The PDK used here is ASAP7 with modified .lib files: the timing, capacitance and power values were changed, while the .lef, .gds and wire RC files are unchanged. All results below are for the modified .lib, and differ from what the original PDK gives.

===== config.mk =====
export PLATFORM = asap7
export DESIGN_NAME = ext_bus_ctrl
export DESIGN_NICKNAME = d
export VERILOG_FILES = /design/src/rtl/ext_bus_pkg.sv /design/src/rtl/wbuf_fifo.sv /design/src/rtl/ext_bus_ctrl.sv
export SDC_FILE = /design/constraint.sdc
export NUM_CORES = 1
export LEC_CHECK = 0
export BC_NLDM_LIB_FILES = /design/modified/asap7sc7p5t_AO_RVT_FF_nldm_211120.lib /design/modified/asap7sc7p5t_INVBUF_RVT_FF_nldm_220122.lib /design/modified/asap7sc7p5t_OA_RVT_FF_nldm_211120.lib /design/modified/asap7sc7p5t_SIMPLE_RVT_FF_nldm_211120.lib /design/modified/asap7sc7p5t_SEQ_RVT_FF_nldm_220123.lib
export BUFFER_PORTS_ARGS = -buffer_cell BUFx4_ASAP7_75t_R
export CORE_MARGIN = 2
export CORE_UTILIZATION = 59
export CORNER = BC
export DETAILED_ROUTE_END_ITERATION = 10
export PLACE_DENSITY = 0.93
export SYNTH_ARGS = -nofsm -noshare
export SYNTH_HDL_FRONTEND = slang
export SYNTH_HIERARCHICAL = 1
export SYNTH_MINIMUM_KEEP_SIZE = 0
export SYNTH_SLANG_ARGS = --single-unit

===== constraint.sdc =====
# times in ps, capacitances in fF
create_clock -name clk -period 320 [get_ports clk]
set_input_delay 32 -clock clk [delete_from_list [all_inputs] [get_ports clk]]
set_output_delay 32 -clock clk [all_outputs]
set_load 0.5 [all_outputs]

===== src/rtl/ext_bus_pkg.sv =====
// Shared types and default parameters for the external bus controller.
// Holds the controller FSM states and the layout of one posted-write entry.
package ext_bus_pkg;

  localparam int          DEF_WBUF_DEPTH = 4;
  localparam int          DEF_TIMEOUT    = 15;
  localparam logic [31:0] DEF_ERR_DATA   = 32'hDEADBEEF;

  // Width of the ext_ack wait counter; covers the full 1..255 timeout range.
  localparam int WAIT_W = 8;

  typedef enum logic [1:0] {
    IDLE  = 2'd0,
    WRITE = 2'd1,
    READ  = 2'd2,
    RESP  = 2'd3
  } bus_state_t;

  // One posted write: address in the upper half, data in the lower half.
  typedef struct packed {
    logic [31:0] addr;
    logic [31:0] data;
  } wbuf_entry_t;

endpackage


===== src/rtl/wbuf_fifo.sv =====
// Synchronous FIFO holding posted writes ({addr,wdata}, 64 bits per entry).
// Push is ignored when full, pop when empty; push and pop may share a cycle.
module wbuf_fifo #(
  parameter int DEPTH = 4
) (
  input  logic        clk,
  input  logic        rst,
  input  logic        push,
  input  logic [63:0] wr_data,
  input  logic        pop,
  output logic [63:0] rd_data,
  output logic        full,
  output logic        empty
);

  localparam int AW = $clog2(DEPTH);
  localparam int CW = AW + 1;

  logic [63:0]   mem [DEPTH];
  logic [AW-1:0] wr_ptr;
  logic [AW-1:0] rd_ptr;
  logic [CW-1:0] count;
  logic          do_push;
  logic          do_pop;

  assign do_push = push && !full;
  assign do_pop  = pop && !empty;
  assign full    = (count == CW'(DEPTH));
  assign empty   = (count == '0);
  assign rd_data = mem[rd_ptr];

  // NOTE: sequential state uses non-blocking assignments so every register
  // samples pre-edge values regardless of block ordering.
  always_ff @(posedge clk) begin
    if (rst) begin
      wr_ptr <= '0;
      rd_ptr <= '0;
      count  <= '0;
    end else begin
      if (do_push) wr_ptr <= wr_ptr + AW'(1);
      if (do_pop)  rd_ptr <= rd_ptr + AW'(1);
      count <= count + CW'(do_push) - CW'(do_pop);
    end
  end

  // NOTE: the storage array has no reset; validity is tracked by the
  // pointers and count, so resetting it would only cost flops.
  always_ff @(posedge clk) begin
    if (do_push) mem[wr_ptr] <= wr_data;
  end

endmodule


===== src/rtl/ext_bus_ctrl.sv =====
// CPU-to-external-bus bridge: posted writes through a small FIFO, blocking
// reads with a wait-limit that returns error data and sets a sticky flag.
module ext_bus_ctrl
  import ext_bus_pkg::*;
#(
  parameter int          WBUF_DEPTH = DEF_WBUF_DEPTH,
  parameter int          TIMEOUT    = DEF_TIMEOUT,
  parameter logic [31:0] ERR_DATA   = DEF_ERR_DATA
) (
  input  logic        clk,
  input  logic        rst,
  input  logic [31:0] cpu_addr,
  input  logic        cpu_cs,
  input  logic        cpu_wr_rd,
  input  logic [31:0] cpu_wdata,
  output logic [31:0] cpu_rdata,
  output logic        cpu_stall,
  output logic        ext_req,
  output logic        ext_we,
  output logic [31:0] ext_addr,
  output logic [31:0] ext_wdata,
  input  logic        ext_ack,
  input  logic [31:0] ext_rdata,
  output logic        bus_err
);

  localparam logic [WAIT_W-1:0] TMO = WAIT_W'(TIMEOUT);

  bus_state_t        state;
  bus_state_t        state_nxt;
  logic [WAIT_W-1:0] wait_cnt;
  logic [31:0]       rd_addr;

  logic              wr_req;
  logic              rd_req;
  logic              busy;
  logic              timed_out;

  logic              wb_push;
  logic              wb_pop;
  logic              wb_full;
  logic              wb_empty;
  wbuf_entry_t       wb_in;
  logic [63:0]       wb_head_raw;
  wbuf_entry_t       wb_head;

  logic              rd_addr_load;
  logic              rdata_load;
  logic [31:0]       rdata_nxt;
  logic              err_set;

  assign wr_req = cpu_cs && cpu_wr_rd;
  assign rd_req = cpu_cs && !cpu_wr_rd;

  // A full buffer stalls the write even if the head pops this cycle.
  assign wb_push = wr_req && !wb_full;
  assign wb_in   = '{addr: cpu_addr, data: cpu_wdata};
  assign wb_head = wbuf_entry_t'(wb_head_raw);

  assign cpu_stall = (wr_req && wb_full) || (rd_req && state != RESP);

  assign busy      = (state == WRITE) || (state == READ);
  // An ack arriving on the limit cycle completes normally.
  assign timed_out = busy && !ext_ack && (wait_cnt == TMO);

  wbuf_fifo #(
    .DEPTH (WBUF_DEPTH)
  ) u_wbuf (
    .clk     (clk),
    .rst     (rst),
    .push    (wb_push),
    .wr_data (wb_in),
    .pop     (wb_pop),
    .rd_data (wb_head_raw),
    .full    (wb_full),
    .empty   (wb_empty)
  );

  // External outputs derive only from state and stored data, never cpu_*.
  always_comb begin
    // NOTE: every output gets a default first so no path leaves a variable
    // unassigned, which would otherwise infer a latch.
    state_nxt    = state;
    wb_pop       = 1'b0;
    rd_addr_load = 1'b0;
    rdata_load   = 1'b0;
    rdata_nxt    = ext_rdata;
    err_set      = 1'b0;
    ext_req      = 1'b0;
    ext_we       = 1'b0;
    ext_addr     = '0;
    ext_wdata    = '0;

    unique case (state)
      IDLE: begin
        if (!wb_empty) begin
          state_nxt = WRITE;
        end else if (rd_req) begin
          rd_addr_load = 1'b1;
          state_nxt    = READ;
        end
      end
      WRITE: begin
        ext_req   = 1'b1;
        ext_we    = 1'b1;
        ext_addr  = wb_head.addr;
        ext_wdata = wb_head.data;
        if (ext_ack || timed_out) begin
          wb_pop    = 1'b1;
          err_set   = timed_out;
          state_nxt = IDLE;
        end
      end
      READ: begin
        ext_req  = 1'b1;
        ext_addr = rd_addr;
        if (ext_ack) begin
          rdata_load = 1'b1;
          state_nxt  = RESP;
        end else if (timed_out) begin
          rdata_load = 1'b1;
          rdata_nxt  = ERR_DATA;
          err_set    = 1'b1;
          state_nxt  = RESP;
        end
      end
      RESP: begin
        state_nxt = IDLE;
      end
      default: begin
        state_nxt = IDLE;
      end
    endcase
  end

  always_ff @(posedge clk) begin
    if (rst) begin
      state     <= IDLE;
      wait_cnt  <= '0;
      rd_addr   <= '0;
      cpu_rdata <= '0;
      bus_err   <= 1'b0;
    end else begin
      state <= state_nxt;

      // IDLE always precedes WRITE/READ, so holding zero there clears the
      // counter on entry; it saturates at the limit.
      if (!busy)
        wait_cnt <= '0;
      else if (!ext_ack && wait_cnt != TMO)
        wait_cnt <= wait_cnt + WAIT_W'(1);

      if (rd_addr_load) rd_addr   <= cpu_addr;
      if (rdata_load)   cpu_rdata <= rdata_nxt;
      if (err_set)      bus_err   <= 1'b1;
    end
  end

endmodule

===== asap7_excerpts/config.mk =====
# Excerpt of asap7/config.mk
# A value set with ?= is a default, which the design's own settings replace.
export DONT_USE_CELLS          = *x1p*_ASAP7* *xp*_ASAP7*
export DONT_USE_CELLS          += SDF* ICG*
export IO_PLACER_H             ?= M4
export IO_PLACER_V             ?= M5
export MIN_ROUTING_LAYER       ?= M2
export MIN_CLK_ROUTING_LAYER   ?= M4
export MAX_ROUTING_LAYER       ?= M7

===== asap7_excerpts/tech.lef =====
# Excerpt of asap7/lef/asap7_tech_1x_201209.lef
LAYER M1
  TYPE ROUTING ;
  DIRECTION VERTICAL ;
  PITCH 0.036 ;
  WIDTH 0.018 ;
END M1
LAYER M2
  TYPE ROUTING ;
  DIRECTION HORIZONTAL ;
  WIDTH 0.018 ;
  PITCH 0.045 0.036 ;
END M2
LAYER M3
  TYPE ROUTING ;
  DIRECTION VERTICAL ;
  PITCH 0.036 ;
  WIDTH 0.018 ;
END M3
LAYER M4
  TYPE ROUTING ;
  DIRECTION HORIZONTAL ;
  PITCH 0.048 ;
  WIDTH 0.024 ;
END M4
LAYER M5
  TYPE ROUTING ;
  DIRECTION VERTICAL ;
  PITCH 0.048 ;
  WIDTH 0.024 ;
END M5
LAYER M6
  TYPE ROUTING ;
  DIRECTION HORIZONTAL ;
  PITCH 0.064 ;
  WIDTH 0.032 ;
END M6
LAYER M7
  TYPE ROUTING ;
  DIRECTION VERTICAL ;
  PITCH 0.064 ;
  WIDTH 0.032 ;
  TYPE ROUTING ;
  DIRECTION VERTICAL ;
END M7
# Excerpt of asap7/lef/asap7sc7p5t_28_R_1x_220121a.lef
SITE asap7sc7p5t
  CLASS CORE ;
  SIZE 0.054 BY 0.270 ;
END asap7sc7p5t

===== asap7_excerpts/setRC.tcl =====
# Excerpt of asap7/setRC.tcl
# kohm/um and fF/um, for estimates until the routed wires are extracted.
set_layer_rc -layer M2 -resistance 4.62311E-02 -capacitance 1.84542E-01
set_layer_rc -layer M3 -resistance 3.63251E-02 -capacitance 1.53955E-01
set_layer_rc -layer M4 -resistance 2.03083E-02 -capacitance 1.89434E-01
set_layer_rc -layer M5 -resistance 1.93005E-02 -capacitance 1.71593E-01
set_layer_rc -layer M6 -resistance 1.18619E-02 -capacitance 1.76146E-01
set_layer_rc -layer M7 -resistance 1.25311E-02 -capacitance 1.47030E-01
set_wire_rc -signal -resistance 3.23151E-02 -capacitance 1.73323E-01
set_wire_rc -clock -resistance 5.13971E-02 -capacitance 1.44549E-01

===== asap7_excerpts/modified/cells.lib =====
/* modified .lib (not the original values) */
/* Excerpt of the modified library that the flow read. Cells: for some kinds of gate, the type with
   the most total area after synthesis. Some cells of the worst setup path after synthesis are
   included. Some of that path's arcs have their delay table, with only the index points near the
   path's slews and loads. Of an arc's conditions, only those that set its delay on the path are
   kept. Further tables are examples, with their first few index points only. Units and nominal
   conditions, the same in each file, are given once. Other cells, attributes and tables are
   omitted. */
/* /design/modified/asap7sc7p5t_AO_RVT_FF_nldm_211120.lib (modified) */
library (asap7sc7p5t_AO_RVT_FF_nldm_211120) {
  delay_model : table_lookup;
  capacitive_load_unit (1,ff);
  leakage_power_unit : "1pW";
  time_unit : "1ps";
  voltage_unit : "1V";
  nom_voltage : 0.77;
  lu_table_template (delay_template_7x7_x1) {
    variable_1 : input_net_transition;
    variable_2 : total_output_net_capacitance;
  }
  power_lut_template (power_template_7x7_x1) {
    variable_1 : input_transition_time;
    variable_2 : total_output_net_capacitance;
  }
  cell (AO21x1_ASAP7_75t_R) {
    area : 0.08748;
    leakage_power () {
      value : 47.5688;
    }
    pin (Y) {
      direction : output;
      function : "(A1 * A2) + (B)";
      timing () {
        related_pin : "A1";
        timing_sense : positive_unate;
        timing_type : combinational;
        cell_rise (delay_template_7x7_x1) {
          index_1 ("5, 10");
          index_2 ("0.72, 1.44");
          values ( \
            "8.73691, 10.3487", \
            "9.35901, 10.9734" \
          );
        }
      }
      internal_power () {
        related_pin : "B";
        when : "(!A1 * !A2)";
        rise_power (power_template_7x7_x1) {
          index_1 ("5, 10, 20");
          index_2 ("0.72, 1.44");
          values ( \
            "0.22795, 0.238674", \
            "0.217005, 0.225829", \
            "0.210596, 0.218595" \
          );
        }
      }
    }
    pin (A1) {
      direction : input;
      capacitance : 0.663409;
    }
    pin (A2) {
      direction : input;
      capacitance : 0.678565;
    }
    pin (B) {
      direction : input;
      capacitance : 0.678875;
    }
  }
}
/* /design/modified/asap7sc7p5t_INVBUF_RVT_FF_nldm_220122.lib (modified) */
library (asap7sc7p5t_INVBUF_RVT_FF_nldm_211120) {
  lu_table_template (delay_template_7x7_x1) {
    variable_1 : input_net_transition;
    variable_2 : total_output_net_capacitance;
  }
  cell (BUFx2_ASAP7_75t_R) {
    area : 0.0729;
    leakage_power () {
      value : 74.8016;
    }
    pin (Y) {
      direction : output;
      function : "A";
      timing () {
        related_pin : "A";
        timing_sense : positive_unate;
        timing_type : combinational;
        cell_fall (delay_template_7x7_x1) {
          index_1 ("5, 10, 20");
          index_2 ("2.88, 5.76, 11.52");
          values ( \
            "11.392, 14.1773, 19.245", \
            "12.5889, 15.3528, 20.419", \
            "14.877, 17.6429, 22.6782" \
          );
        }
      }
    }
    pin (A) {
      direction : input;
      capacitance : 0.755925;
    }
  }
  cell (INVx1_ASAP7_75t_R) {
    area : 0.04374;
    leakage_power () {
      value : 19.5697;
    }
    pin (Y) {
      direction : output;
      function : "!A";
      timing () {
        related_pin : "A";
        timing_sense : negative_unate;
        timing_type : combinational;
        cell_fall (delay_template_7x7_x1) {
          index_1 ("20, 40, 80");
          index_2 ("2.88, 5.76, 11.52");
          values ( \
            "11.0564, 16.3619, 26.5153", \
            "14.3946, 20.9824, 31.4983", \
            "18.4962, 27.4327, 40.837" \
          );
        }
      }
    }
    pin (A) {
      direction : input;
      capacitance : 0.799948;
    }
  }
}
/* /design/modified/asap7sc7p5t_OA_RVT_FF_nldm_211120.lib (modified) */
library (asap7sc7p5t_OA_RVT_FF_nldm_211120) {
  lu_table_template (delay_template_7x7_x1) {
    variable_1 : input_net_transition;
    variable_2 : total_output_net_capacitance;
  }
  cell (OA211x2_ASAP7_75t_R) {
    area : 0.11664;
    leakage_power () {
      value : 114.265;
    }
    pin (Y) {
      direction : output;
      function : "(A1 * B * C) + (A2 * B * C)";
      timing () {
        related_pin : "A1";
        timing_sense : positive_unate;
        timing_type : combinational;
        cell_rise (delay_template_7x7_x1) {
          index_1 ("5, 10");
          index_2 ("1.44, 2.88");
          values ( \
            "16.2616, 18.6845", \
            "17.4541, 19.7967" \
          );
        }
      }
    }
    pin (A1) {
      direction : input;
      capacitance : 0.514108;
    }
    pin (A2) {
      direction : input;
      capacitance : 0.541898;
    }
    pin (B) {
      direction : input;
      capacitance : 0.415166;
    }
    pin (C) {
      direction : input;
      capacitance : 0.424898;
    }
  }
}
/* /design/modified/asap7sc7p5t_SIMPLE_RVT_FF_nldm_211120.lib (modified) */
library (asap7sc7p5t_SIMPLE_RVT_FF_nldm_250407) {
  lu_table_template (delay_template_7x7) {
    variable_1 : input_net_transition;
    variable_2 : total_output_net_capacitance;
  }
  power_lut_template (power_template_7x7) {
    variable_1 : input_transition_time;
    variable_2 : total_output_net_capacitance;
  }
  cell (AND2x2_ASAP7_75t_R) {
    area : 0.08748;
    pin (Y) {
      direction : output;
      function : "(A * B)";
      timing () {
        related_pin : "B";
        timing_sense : positive_unate;
        timing_type : combinational;
        cell_rise (delay_template_7x7) {
          index_1 ("5, 10, 20");
          index_2 ("1.44, 2.88");
          values ( \
            "11.2055, 13.1393", \
            "12.3257, 14.2511", \
            "14.379, 16.3034" \
          );
        }
      }
    }
    pin (A) {
      direction : input;
      capacitance : 0.684288;
    }
    pin (B) {
      direction : input;
      capacitance : 0.698183;
    }
  }
  cell (AND3x1_ASAP7_75t_R) {
    area : 0.08748;
    cell_leakage_power : 49.6514;
    leakage_power () {
      value : 49.6514;
    }
    pin (Y) {
      direction : output;
      function : "(A * B * C)";
    }
    pin (A) {
      direction : input;
      capacitance : 0.79052;
    }
    pin (B) {
      direction : input;
      capacitance : 0.741061;
    }
    pin (C) {
      direction : input;
      capacitance : 0.780955;
    }
  }
  cell (FAx1_ASAP7_75t_R) {
    area : 0.20412;
    cell_leakage_power : 98.8924;
    leakage_power () {
      value : 98.8924;
    }
    pin (CON) {
      direction : output;
      function : "(!A * !B) + (!A * !CI) + (!B * !CI)";
      timing () {
        related_pin : "B";
        timing_sense : negative_unate;
        timing_type : combinational;
        when : "(!A * CI)";
        cell_rise (delay_template_7x7) {
          index_1 ("10, 20");
          index_2 ("0.72, 1.44, 2.88");
          values ( \
            "15.0096, 18.5907, 25.5237", \
            "17.7237, 21.3042, 28.2871" \
          );
        }
      }
    }
    pin (SN) {
      direction : output;
      function : "(A * B * !CI) + (A * !B * CI) + (!A * B * CI) + (!A * !B * !CI)";
    }
    pin (A) {
      direction : input;
      capacitance : 1.87982;
    }
    pin (B) {
      direction : input;
      capacitance : 2.06262;
    }
    pin (CI) {
      direction : input;
      capacitance : 1.51919;
    }
  }
  cell (NAND2x1_ASAP7_75t_R) {
    area : 0.08748;
    cell_leakage_power : 62.0694;
    leakage_power () {
      value : 62.0694;
    }
    pin (Y) {
      direction : output;
      function : "(!A) + (!B)";
      timing () {
        related_pin : "A";
        timing_sense : negative_unate;
        timing_type : combinational;
        cell_rise (delay_template_7x7) {
          index_1 ("5, 10, 20");
          index_2 ("0.72, 1.44, 2.88");
          values ( \
            "6.35905, 8.0009, 11.1924", \
            "7.70306, 9.35472, 12.568", \
            "10.0813, 12.0465, 15.3865" \
          );
        }
      }
    }
    pin (A) {
      direction : input;
      capacitance : 1.14372;
    }
    pin (B) {
      direction : input;
      capacitance : 1.14538;
    }
  }
  cell (NOR2x1_ASAP7_75t_R) {
    area : 0.08748;
    cell_leakage_power : 36.2396;
    leakage_power () {
      value : 36.2396;
    }
    pin (Y) {
      direction : output;
      function : "(!A * !B)";
      timing () {
        related_pin : "B";
        timing_sense : negative_unate;
        timing_type : combinational;
        cell_fall (delay_template_7x7) {
          index_1 ("5, 10, 20");
          index_2 ("1.44, 2.88, 5.76, 11.52");
          values ( \
            "5.31159, 7.7427, 12.4732, 21.8307", \
            "6.35062, 8.80544, 13.5659, 22.9475", \
            "7.99855, 10.9272, 15.7579, 25.1732" \
          );
        }
      }
      internal_power () {
        related_pin : "B";
        rise_power (power_template_7x7) {
          index_1 ("5, 10");
          index_2 ("0.72, 1.44, 2.88");
          values ( \
            "0.629399, 0.643945, 0.655643", \
            "0.613227, 0.62529, 0.641186" \
          );
        }
      }
    }
    pin (A) {
      direction : input;
      capacitance : 1.42717;
    }
    pin (B) {
      direction : input;
      capacitance : 1.44649;
    }
  }
  cell (OR3x1_ASAP7_75t_R) {
    area : 0.08748;
    cell_leakage_power : 43.684;
    leakage_power () {
      value : 43.684;
    }
    pin (Y) {
      direction : output;
      function : "(A) + (B) + (C)";
      timing () {
        related_pin : "A";
        timing_sense : positive_unate;
        timing_type : combinational;
        cell_rise (delay_template_7x7) {
          index_1 ("5, 10, 20");
          index_2 ("0.72, 1.44");
          values ( \
            "9.58611, 11.5835", \
            "10.9365, 12.9364", \
            "12.7811, 14.8097" \
          );
        }
      }
    }
    pin (A) {
      direction : input;
      capacitance : 0.817119;
    }
    pin (B) {
      direction : input;
      capacitance : 0.766484;
    }
    pin (C) {
      direction : input;
      capacitance : 0.807835;
    }
  }
  cell (XNOR2x2_ASAP7_75t_R) {
    area : 0.16038;
    cell_leakage_power : 100.337;
    leakage_power () {
      value : 100.337;
    }
    pin (Y) {
      direction : output;
      function : "(A * B) + (!A * !B)";
      timing () {
        related_pin : "A";
        timing_sense : non_unate;
        timing_type : combinational;
        cell_rise (delay_template_7x7) {
          index_1 ("10, 20");
          index_2 ("1.44, 2.88, 5.76");
          values ( \
            "23.642, 26.0966, 30.4886", \
            "25.8259, 28.2774, 32.6808" \
          );
        }
      }
    }
    pin (A) {
      direction : input;
      capacitance : 1.10388;
    }
    pin (B) {
      direction : input;
      capacitance : 1.03463;
    }
  }
}
/* /design/modified/asap7sc7p5t_SEQ_RVT_FF_nldm_220123.lib (modified) */
library (asap7sc7p5t_SEQ_RVT_FF_nldm_220123) {
  lu_table_template (delay_template_7x7) {
    variable_1 : input_net_transition;
    variable_2 : total_output_net_capacitance;
  }
  power_lut_template (passive_power_template_7x1) {
    variable_1 : input_transition_time;
  }
  cell (DFFHQNx1_ASAP7_75t_R) {
    area : 0.2916;
    leakage_power () {
      value : 87.4048;
    }
    pin (QN) {
      direction : output;
      function : "IQN";
      timing () {
        related_pin : "CLK";
        timing_sense : non_unate;
        timing_type : rising_edge;
        cell_rise (delay_template_7x7) {
          index_1 ("5, 10");
          index_2 ("2.88, 5.76");
          values ( \
            "36.5783, 44.4186", \
            "37.9021, 45.76" \
          );
        }
      }
    }
    pin (CLK) {
      direction : input;
      capacitance : 0.469809;
      internal_power () {
        when : "(!D * !QN)";
        fall_power (passive_power_template_7x1) {
          index_1 ("5, 10, 20");
          values ( \
            "1.01461, 1.00642, 0.999135" \
          );
        }
      }
    }
    pin (D) {
      direction : input;
      capacitance : 0.559215;
    }
    ff (IQN,IQNN) {
      clocked_on : "CLK";
      next_state : "!D";
    }
  }
}

Results with the modified .lib:
Use of the excerpt's cells after synthesis
{"cell": "DFFHQNx1", "n": 340, "total_area_um2": 99.144}
{"cell": "AO21x1", "n": 280, "total_area_um2": 24.494}
{"cell": "NOR2x1", "n": 202, "total_area_um2": 17.671}
{"cell": "OA211x2", "n": 108, "total_area_um2": 12.597}
{"cell": "INVx1", "n": 232, "total_area_um2": 10.148}
{"cell": "NAND2x1", "n": 107, "total_area_um2": 9.360}
{"cell": "BUFx2", "n": 103, "total_area_um2": 7.509}
{"cell": "AND3x1", "n": 41, "total_area_um2": 3.587}
{"cell": "AND2x2", "n": 13, "total_area_um2": 1.137}
{"cell": "XNOR2x2", "n": 5, "total_area_um2": 0.802}
{"cell": "OR3x1", "n": 5, "total_area_um2": 0.437}
{"cell": "FAx1", "n": 1, "total_area_um2": 0.204}
{"cell": "types not in the excerpt (25)", "n": 369, "total_area_um2": 45.256}
{"cell": "total", "n": 1806, "total_area_um2": 232.347}

Cell delays on the worst setup path before layout
Ideal clock, no wire load.
{"block": "synth_launch", "path_kind": "register to register", "launch_clock_arrival_ps": 0.0}
{"cell": "DFFHQNx1", "pins": "CLK to QN", "edge_in_out": "rise to rise", "in_slew_ps": 0.0, "fanout": 7, "load_fF": 5.76, "cell_delay_ps": 43.1, "t_out_ps": 43.1}
{"cell": "INVx1", "pins": "A to Y", "edge_in_out": "rise to fall", "in_slew_ps": 36.1, "fanout": 7, "load_fF": 5.63, "cell_delay_ps": 19.8, "t_out_ps": 62.9}
{"cell": "AND2x2", "pins": "A to Y", "edge_in_out": "fall to fall", "in_slew_ps": 26.1, "fanout": 7, "load_fF": 4.20, "cell_delay_ps": 19.6, "t_out_ps": 82.5}
{"cell": "BUFx2", "pins": "A to Y", "edge_in_out": "fall to fall", "in_slew_ps": 10.9, "fanout": 10, "load_fF": 5.03, "cell_delay_ps": 14.9, "t_out_ps": 97.3}
{"cell": "AND2x2", "pins": "A to Y", "edge_in_out": "fall to fall", "in_slew_ps": 11.4, "fanout": 4, "load_fF": 4.06, "cell_delay_ps": 16.0, "t_out_ps": 113.3}
{"cell": "XNOR2x2", "pins": "A to Y", "edge_in_out": "fall to rise", "in_slew_ps": 10.4, "fanout": 1, "load_fF": 1.45, "cell_delay_ps": 23.7, "t_out_ps": 137.1}
{"cell": "NOR2x1", "pins": "B to Y", "edge_in_out": "rise to fall", "in_slew_ps": 9.7, "fanout": 2, "load_fF": 3.11, "cell_delay_ps": 9.1, "t_out_ps": 146.2}
{"cell": "FAx1", "pins": "B to CON", "edge_in_out": "fall to rise", "in_slew_ps": 17.6, "fanout": 1, "load_fF": 1.03, "cell_delay_ps": 18.6, "t_out_ps": 164.8}
{"cell": "XNOR2x2", "pins": "B to Y", "edge_in_out": "rise to fall", "in_slew_ps": 29.5, "fanout": 1, "load_fF": 0.94, "cell_delay_ps": 30.3, "t_out_ps": 195.1}
{"cell": "XNOR2x2", "pins": "B to Y", "edge_in_out": "fall to rise", "in_slew_ps": 8.6, "fanout": 1, "load_fF": 0.70, "cell_delay_ps": 21.8, "t_out_ps": 216.9}
{"cell": "AND2x2", "pins": "B to Y", "edge_in_out": "rise to rise", "in_slew_ps": 7.3, "fanout": 1, "load_fF": 0.56, "cell_delay_ps": 10.6, "t_out_ps": 227.4}
{"block": "synth_capture", "arrival_ps": 227.4, "required_ps": 307.2, "path_slack_ps": 79.8}

Results with the modified .lib:
==> results by group <==
Power and ir drop
  – Int Power: 6.99 mW
  – PD cells: 33900 nW/um2
  – Clock Power Share: 0.144
  – Static leakage: 113 nW
  – Sequential Power Share: 0.483
  – Switching pwr: 2.19 mW
  – Comb power frac: 0.373
  – Switching power share of the total: 0.239
  – Worst vdd ir: 10.9 mV

Hold path
  – Worst Hold Class: input port to register
  – Hold path start: ext_rdata[20]
  – Worst hold path depth: 4
  – Hold Path Sink: cpu_rdata[20]

Routing
  – Via count: 17100
  – Routed wl M4: 638 um
  – Residual DRC count: 0
  – M2 Wirelength: 1870 um
  – Vias per std cell: 7.37
  – Routed wire length: 5180 um
  – M3 wire len: 2530 um
  – Initial DRC count: 374
  – DRT Pass-1 Iters: 4
  – Remaining antenna violation count: 0
  – WL/cell: 2.23 um

Cells and area
  – Area delta synth->final: 16.6%
  – Final-layout fill cell count: 1660
  – Layout cell share with drive strength beyond 1: 0.354
  – Post-Layout Cell Count: 2320
  – Diode count: 0
  – FF/Latch Area: 99.2 um2
  – Area of the multi-input gates: 109 um2
  – Final net count: 2256
  – Post-Layout Inst Area: 271 um2
  – Fin util: 0.705

Floorplan
  – Core area: 384 um2
  – Die Ht: 23.8 um
  – Die width: 23.8 um
  – Die footprint: 569 um2
  – Initial core utilization: 0.605
  – I/O pin total: 201
  – Row Count: 72

GRT
  – Vias in the first global route: 15700
  – Total track usage: 0.106
  – GRT overflow: 0
  – First-pass GRT wire length: 8100 um
  – Largest net degree at the start of global routing: 113

Worst setup path
  – Crit-path max cell delay: 61 ps
  – Critical path type: register to output pin
  – Reg2Reg Depth: 7
  – WP data required: 288 ps
  – CP Data Arrival Time: 331 ps
  – Max FO, Critical Path: 112
  – CP Capture Type: output pin
  – Slowest CP cell: OA211x2
  – Reg2Reg Launch Point: u_wbuf/count[1]
  – Critical Path Source Type: register
  – CP Cell Sequence: BUFx6f -> OA211x2 -> AO21x1 -> AO22x1 -> BUFx4
  – End of the worst register-to-register path: u_wbuf/mem[2][26]
  – R2R Setup Slk: 66 ps

Timing
  – Setup violators final: 14
  – FMAX: 2750 MHz
  – Slew Viols, Final: 40
  – Relative max-transition margin: -0.0884
  – Final Hold Viols: 0
  – Setup Skew: 4.86 ps
  – Setup ws final: -43.0 ps
  – Final Critical Period: 363 ps
  – RSZ-0062 raised after global routing: false
  – Period utilisation layout: 1.13
  – Hold WS: 3.09 ps
  – Worst slew pin tran: 348 ps

Clocking
  – Post-CTS resize count: 0
  – Longest Clk Path Bufs: 3
  – Reg clk slew, reported paths: 10 ps
  – Clock latency on the worst-skew pair: 59 ps
  – H-tree Lvls: 1
  – CTS Root Cell: BUFx4
  – CTS tree: built
  – Num CTS Buffers: 30
  – # clock sinks: 340

Status
  – Status: finished with violations
  – Failing checks: slew limit, setup timing

Synthesis
  – Mapped Avg Cell Area: 0.129 um2
  – Post-synth cell types: 37
  – Yosys Warn Count: 33
  – Post-synthesis cell count: 1806
  – Cell Area, Synth: 232 um2
  – Number of synthesized register bits: 340
  – Synthesized Nets: 1908
  – Sequential share of the synthesized area: 0.427

Placed design
  – RePlAce Congestion: 0.553
  – Dpl ws: 71.0 ps
  – DP Area: 246 um2
  – Placed Cells: 2029
  – I/O Buffers: 200
  – Hpwl dp: 3080 um

Job
  – Max Cap Viol: 0
-- how the worst max path moves through the flow --
stage	from	endpoint	slack, ps	cells after the start
2_1_floorplan	state[0]	u_wbuf/count[2]	80	10
3_3_place_gp	u_wbuf/count[1]	u_wbuf/count[2]	75	10
3_5_place_dp	u_wbuf/count[1]	u_wbuf/count[2]	71	10
4_1_cts	register	ext_addr[26]	39	6
5_1_grt	register	ext_addr[27]	29	6
6_report	register	ext_addr[5]	-43	5
-- repair_timing --
action,4_1_cts,5_1_grt
setup buffers,0,0
setup endpoints to repair,0,0
hold buffers,223,14
hold endpoints to repair,325,14
-- per-stage QoR --
| stage | setup TNS [ps] | power [mW] |
|---|---|---|
| after CTS | 0 | 9.17 |
| after floorplan | 0 | 7.36 |
| after global routing | 0 | 9.38 |
| after global placement | 0 | 7.75 |
| final | -436 | 9.18 |
| after detailed placement | 0 | 7.81 |
-- placed cells by master, fill, tap and decap left out, types with 2 or more instances in the layout --
cell type and count:
AND2x2 13, AND2x4 3, AND3x1 41, AND5x1 2
AO21x1 280, AO21x2 106, AO22x1 32, AO32x1 6
AOI21x1 129, AOI221x1 24, BUFx2 247, BUFx3 17
BUFx4 203, BUFx4f 2, BUFx5 11, BUFx6f 10
BUFx8 28, DFFHQNx1 337, DFFHQNx2 2, INVx1 232
NAND2x1 107, NOR2x1 202, OA211x2 108, OA21x2 4
OAI21x1 4, OR2x2 2, OR3x1 5, OR4x2 3
XNOR2x2 5
-- registers in the layout, summed over array words and instances, names as in the netlist, named ones only --
register       flops
cpu_rdata         32
u_wbuf/count       3
state              2
u_wbuf/wr_ptr      2
rd_addr           32
u_wbuf/rd_ptr      2
wait_cnt           8
u_wbuf/mem       256
bus_err            1
-- power groups by stage --
stage	clock network [mW]	registers, mW	logic [mW]
2_1_floorplan	0	4.45	2.91
3_3_place_gp	0	4.48	3.26
3_5_place_dp	0	4.50	3.31
4_1_cts	1.32	4.44	3.41
5_1_grt	1.36	4.47	3.55
6_report	1.32	4.43	3.43
-- layer usage --
layer,GRT usage,vias to the layer above,part of all wire
M1,-,6712,-
M2,0.250,9151,0.36
M3,0.220,1115,0.49
M4,0.0267,126,0.12
M5,0.0176,0,0.026
M6,0,0,0
M7,0,-,0
-- critical path: cells and delay by family, from the launching register on --
kind            cells  cell delay, ps
flops               1              46
compound gates      3              86
buf+inv             2              31
-- final cells by class --
class	instances	area share
well taps	144	0.0155
clock buffers	54	0.0275
flip-flops and latches	340	0.366
repair buffers	464	0.150
multi-input cells	1086	0.404
inverters	232	0.0374
-- kinds of logic after synthesis --
group,after synthesis,synth area share
AO/OA/AOI/OAI,695,0.319
XOR/XNOR,7,0.00489
adder cells (fa/ha/maj),1,0.000879
buffers and inverters,380,0.103
flip-flops,340,0.427
AND/OR/NAND/NOR,383,0.146
-- cell usage after synthesis (all sizes together) --
library cell,count,share of area
OR2,2,0.00075
XOR2,2,0.0014
OR3,6,0.0024
AND3,42,0.016
OAI21,4,0.0020
AO22,32,0.018
AOI221,24,0.021
XNOR2,5,0.0035
OA21,4,0.0018
NOR2,202,0.076
AO21,386,0.15
AOI211,1,0.00075
FA,1,0.00088
OA211,108,0.054
AND5,2,0.0010
OR5,1,0.00056
INV,232,0.044
AOI21,129,0.065
AO31,1,0.0010
NAND2,108,0.041
BUF,148,0.059
OR4,3,0.0014
DFFHQN,340,0.43
AND4,1,0.00044
AND2,16,0.0068
AO32,6,0.0030
(Power assumes the default switching activity.)
